### config.mk
export PLATFORM = asap7
export DESIGN_NAME = word_ring_sched
export DESIGN_NICKNAME = d
export VERILOG_FILES = /design/src/rtl/word_ring_sched.sv
export SDC_FILE = /design/constraint.sdc
export NUM_CORES = 2
export LEC_CHECK = 0
export ABC_CLOCK_PERIOD_IN_PS = 1115
export BUFFER_PORTS_ARGS = -buffer_cell BUFx2_ASAP7_75t_R
export CAP_MARGIN = 20
export CORE_ASPECT_RATIO = 0.8
export CORE_MARGIN = 1
export CORE_UTILIZATION = 40
export CORNER = BC
export DETAILED_ROUTE_END_ITERATION = 7
export GPL_TIMING_DRIVEN = 1
export PLACE_DENSITY_LB_ADDON = 0.3
export SYNTH_ARGS = -nofsm -noshare
export SYNTH_HDL_FRONTEND = slang
export SYNTH_SLANG_ARGS = --single-unit
### constraint.sdc
# times in ps, capacitances in fF
create_clock -name clk -period 1115 [get_ports clk]
set_clock_uncertainty 20 [all_clocks]
set_input_delay 0 -clock clk [delete_from_list [all_inputs] [get_ports clk]]
set_output_delay 0 -clock clk [all_outputs]
set_load 1 [all_outputs]
### src/rtl/word_ring_sched.sv
// word_ring_sched: circulating word ring for message-schedule datapaths.
// A parallel load of STAGES words is streamed from the ring head for ROUNDS
// words over a valid/ready output, with flush and a one-cycle done strobe.
// Optional SHA-256 expansion feedback is built only when the macro
// WORD_RING_SCHED_EXPAND_EN is defined (STAGES==16, WIDTH==32 only);
// otherwise the ring simply rotates.
//
// Handshake rules: a transfer happens on a rising edge where valid and ready
// are both high. The producer holds its data stable while valid is high and
// ready is low. Valid never depends on ready. flush forces out_valid and
// in_ready low combinationally, so no transfer can coincide with a flush.
module word_ring_sched #(
  parameter int STAGES = 16,
  parameter int WIDTH  = 32,
  parameter int ROUNDS = 64,
  localparam int RW    = $clog2(ROUNDS + 1)
) (
  input  logic                    clk,
  input  logic                    rst,
  input  logic                    in_valid,
  output logic                    in_ready,
  input  logic [STAGES*WIDTH-1:0] din,
  input  logic                    expand,
  output logic                    out_valid,
  input  logic                    out_ready,
  output logic [WIDTH-1:0]        dout,
  output logic [RW-1:0]           round,
  input  logic                    flush,
  output logic                    done
);

  typedef enum logic {
    ST_IDLE = 1'b0,
    ST_RUN  = 1'b1
  } state_t;

  state_t           state_q, state_d;
  logic [WIDTH-1:0] stage_q [STAGES];
  logic [WIDTH-1:0] stage_d [STAGES];
  logic [RW-1:0]    round_q, round_d;
  logic             expand_q, expand_d;
  logic             done_q, done_d;

  logic             load;
  logic             fire;
  logic             last;
  logic [WIDTH-1:0] feedback;

  // Word written into the ring tail on every accepted output word.
`ifdef WORD_RING_SCHED_EXPAND_EN
  if (STAGES == 16 && WIDTH == 32) begin : g_sha
    logic [31:0] w1, w14, s0, s1, sum;
    assign w1  = stage_q[1];
    assign w14 = stage_q[14];
    assign s0  = {w1[6:0], w1[31:7]} ^ {w1[17:0], w1[31:18]} ^ (w1 >> 3);
    assign s1  = {w14[16:0], w14[31:17]} ^ {w14[18:0], w14[31:19]} ^ (w14 >> 10);
    // Modulo 2^32 sum; carries out of bit 31 are dropped by the width.
    assign sum = s1 + stage_q[9] + s0 + stage_q[0];
    assign feedback = expand_q ? sum : stage_q[0];
  end else begin : g_rot
    $warning("word_ring_sched: expand feedback needs STAGES=16 and WIDTH=32; expand is ignored");
    assign feedback = stage_q[0];
  end
`else
  assign feedback = stage_q[0];
`endif

  // Output-side view of the ring and channel handshakes.
  always_comb begin
    in_ready  = (state_q == ST_IDLE) && !flush;
    out_valid = (state_q == ST_RUN) && !flush;
    dout      = stage_q[0];
    round     = round_q;
    done      = done_q;
    load      = in_valid && in_ready;
    fire      = out_valid && out_ready;
    last      = (round_q == RW'(ROUNDS - 1));
  end

  // Next-state: flush beats load, load only in IDLE, shift on each accept.
  always_comb begin
    state_d  = state_q;
    round_d  = round_q;
    expand_d = expand_q;
    done_d   = 1'b0;
    for (int i = 0; i < STAGES; i++) stage_d[i] = stage_q[i];

    if (flush) begin
      state_d = ST_IDLE;
      round_d = '0;
    end else if (load) begin
      for (int i = 0; i < STAGES; i++) stage_d[i] = din[i*WIDTH +: WIDTH];
      round_d  = '0;
      expand_d = expand;
      state_d  = ST_RUN;
    end else if (fire) begin
      for (int i = 0; i < STAGES - 1; i++) stage_d[i] = stage_q[i+1];
      stage_d[STAGES-1] = feedback;
      if (last) begin
        state_d = ST_IDLE;
        round_d = '0;
        done_d  = 1'b1;
      end else begin
        round_d = round_q + RW'(1);
      end
    end
  end

  // State, ring and counter registers with asynchronous reset.
  always_ff @(posedge clk or posedge rst) begin
    if (rst) begin
      state_q  <= ST_IDLE;
      round_q  <= '0;
      expand_q <= 1'b0;
      done_q   <= 1'b0;
      for (int i = 0; i < STAGES; i++) stage_q[i] <= '0;
    end else begin
      state_q  <= state_d;
      round_q  <= round_d;
      expand_q <= expand_d;
      done_q   <= done_d;
      for (int i = 0; i < STAGES; i++) stage_q[i] <= stage_d[i];
    end
  end

endmodule

==> reports/metrics.csv <==
stage,metric,value,unit
cts,Root Buffer,BUFx8,
floorplan,Die H,32.4,um
placement,Placer Congestion,0.577,
placement,detailed placement HPWL,8.59,mm
run_status,failing checks,"negative hold slack, max-slew violations",
layout,Storage cell area,198,um^2
floorplan,I/O pin count,560,
logic_synthesis,Synth area leaders,"DFFASRHQNx1 (43%), OA21x2 (22%), AOI21x1 (13%), AO21x1 (9.1%), BUFx2 (5.0%)",
cts,CTS H-tree depth,1,
layout,# diodes,0,
min_path,Worst Hold Class,primary input to register,
timing,TNS Setup,0,ps
detailed_routing,vias per cell,6.93,
worst_setup_path,WP data arrival,710,ps
floorplan,starting density of the core,40.3,%
logic_synthesis,Syn Area/Cell,0.133,um^2
layout,multi-input logic area,212,um^2
flow_run,Max-Cap Viols,0,
floorplan,Rows,112,
logic_synthesis,sequential area share after synthesis,42.6,%
detailed_routing,Total Wirelength,14.7,mm
timing,Setup-failing EPs final,0,
timing,max-slew violation count,163,
global_routing,GRT Total Usage,12.1,%
timing,worst slew pin tran,416,ps
detailed_routing,DRC,0,
floorplan,die width,40.1,um
min_path,WHS Path Cells,4,
layout,fin nets,6805,
timing,final cycle utilization of the critical path,59.8,%
logic_synthesis,Post-Syn Area,463,um^2
placement,number of port buffers,558,
cts,clock buffer depth,3,
power_and_ir_drop,VDD IR max,2.07,mV
detailed_routing,1st-pass router iterations,4,
timing,relative slew slack,-30.1,%
timing,RSZ-0062 raised after global routing,no,
timing,Worst Hold Slack,-74.3,ps
global_routing,pin count of the biggest net entering global routing,169,
worst_setup_path,Crit Path Class,register to register,
timing,Hold Fails Final Rpt,523,
cts,Num CTS Buffers,29,
global_routing,grt ovf,0,
worst_setup_path,CP Max Fanout,80,
run_status,status,"complete, but fails checks",
cts,CTS tree,built,
logic_synthesis,leading area contributor after synthesis,DFFASRHQNx1,
logic_synthesis,Post-Synthesis Cells,3495,
global_routing,number of global-route vias before repair,36300,
global_routing,first-pass GRT wire length,20.1,mm
timing,max frequency,1500,MHz
worst_setup_path,Worst Setup Start Kind,register,
timing,Tmin final,667,ps
cts,post-CTS setup buffer count,0,
logic_synthesis,"Distinct cells, synth",23,
layout,Fillers,5552,
layout,ratio of cells with drive above 1 in the final layout,58.3,%
floorplan,core area,1150,um^2
worst_setup_path,Setup crit end kind,register,
detailed_routing,Post-DRT Antenna Nets,0,
layout,"most common cell after layout, fill and taps aside",BUFx2,
cts,post-CTS sizing,0,
worst_setup_path,r2r worst-path depth,7,
detailed_routing,via count of the routed design,45600,
logic_synthesis,Yosys Warn Count,1,
detailed_routing,WL/cell,2.23,um
logic_synthesis,proportion of netlist area held by the largest area contributor,42.6,%
power_and_ir_drop,Tot Pwr,3.33,mW
placement,area of placed instances,509,um^2
power_and_ir_drop,leakage,382,nW
floorplan,Die ar.,1300,um^2
cts,# hold bufs at CTS,917,
detailed_routing,initial DRC count,1090,
cts,Sink Count,521,
power_and_ir_drop,PD cells,4980,nW/um^2
worst_setup_path,CP required,1158,ps
cts,Worst-Skew Late Latency,82,ps
layout,final instance area,670,um^2
logic_synthesis,Synth Register Bits,521,
layout,Layout area overhead,44.5,%
layout,"commonest non-fill, non-tap cells in the layout","BUFx2 (2578), OA21x2 (993), INVx1 (524), DFFASRHQNx1 (521), TIEHIx1 (521)",
cts,Clock transition at path regs,20,ps
[path summary, 6_finish.rpt]
check,startpoint,end,slack [ps]
worst min register to register,stage_q[182]$_DFFE_PP0P_,stage_q[182]$_DFFE_PP0P_,28
worst min-delay path,din[320],stage_q[160]$_DFFE_PP0P_,-74
worst max register to register,state_q$_DFFE_PP0P_,stage_q[49]$_DFFE_PP0P_,448
max in group asynchronous,rst,stage_q[321]$_DFFE_PP0P_,846
worst max-delay path,state_q$_DFFE_PP0P_,stage_q[49]$_DFFE_PP0P_,448
min in group asynchronous,rst,stage_q[32]$_DFFE_PP0P_,-3
[cells in the mapped netlist]
master	n
OA21x2	993
INVx1	525
DFFASRHQNx1	521
AOI21x1	511
AO21x1	482
BUFx2	316
OR3x1	34
OAI21x1	33
BUFx4f	30
BUFx6f	21
AND2x2	6
AND3x1	4
BUFx12f	3
BUFx3	3
OR4x1	3
XNOR2x2	3
NAND2x1	1
NAND2x2	1
NOR2x1	1
OA211x2	1
OR2x2	1
OR5x1	1
TIEHIx1	1
[logic make-up after synthesis]
family          Yosys count  share of synthesized area, %
xor+xnor                  3                         0.104
buf+inv                 898                          11.6
compound gates         2020                          44.7
flops                   521                          42.6
other cells               1                       0.00944
simple gates             52                          1.01
[flip-flops by register name, summed over array words and instances, names as in the netlist]
name     cells
dout        32
round        7
done         1
state_q      1
stage_q    480
[stage by stage]
| step | std cells | worst slack [ps] | util, % |
|---|---|---|---|
| after floorplan | 4015 | 91.7 | - |
| final | 6590 | 448 | 58.3 |
| after CTS | 5484 | 510 | 51.1 |
| after detailed placement | 4514 | 532 | 44.3 |
| after global routing | 6590 | 445 | 58.3 |
| after global placement | 4513 | 535 | 44.2 |
[power by group]
group	switching, mW	internal (mW)
logic	0.659	0.965
clock network	0.273	0.273
registers	0.138	1.03
[layer usage]
metal / share of wire [%] / up-vias / track usage (%) / routed length [um]
M1: - / 16700 / - / -
M2: 33 / 24900 / 28.2 / 4800
M3: 52 / 3485 / 25.7 / 7600
M4: 11 / 566 / 2.24 / 1590
M5: 4.6 / 2 / 2.77 / 674
M6: 0.020 / 0 / 0 / 3
M7: 0 / - / 0 / 0
[worst max-delay path, stage by stage (launching register included)]
cell         delay, ps
DFFASRHQNx1         60
NAND2x2             64
OA21x2              93
NOR2x2              91
BUFx6f              48
BUFx6f              47
AOI21x1             25
BUFx2               19
[final cells by class]
type	instances	area share (%)
flip-flops and latches	521	29.5
tie cells	521	3.40
clock buffers	38	1.54
well taps	281	1.22
multi-input cells	2075	31.7
repair buffers	2614	29.0
clock inverters	15	0.207
inverters	525	3.43
(Power assumes the default switching activity.)
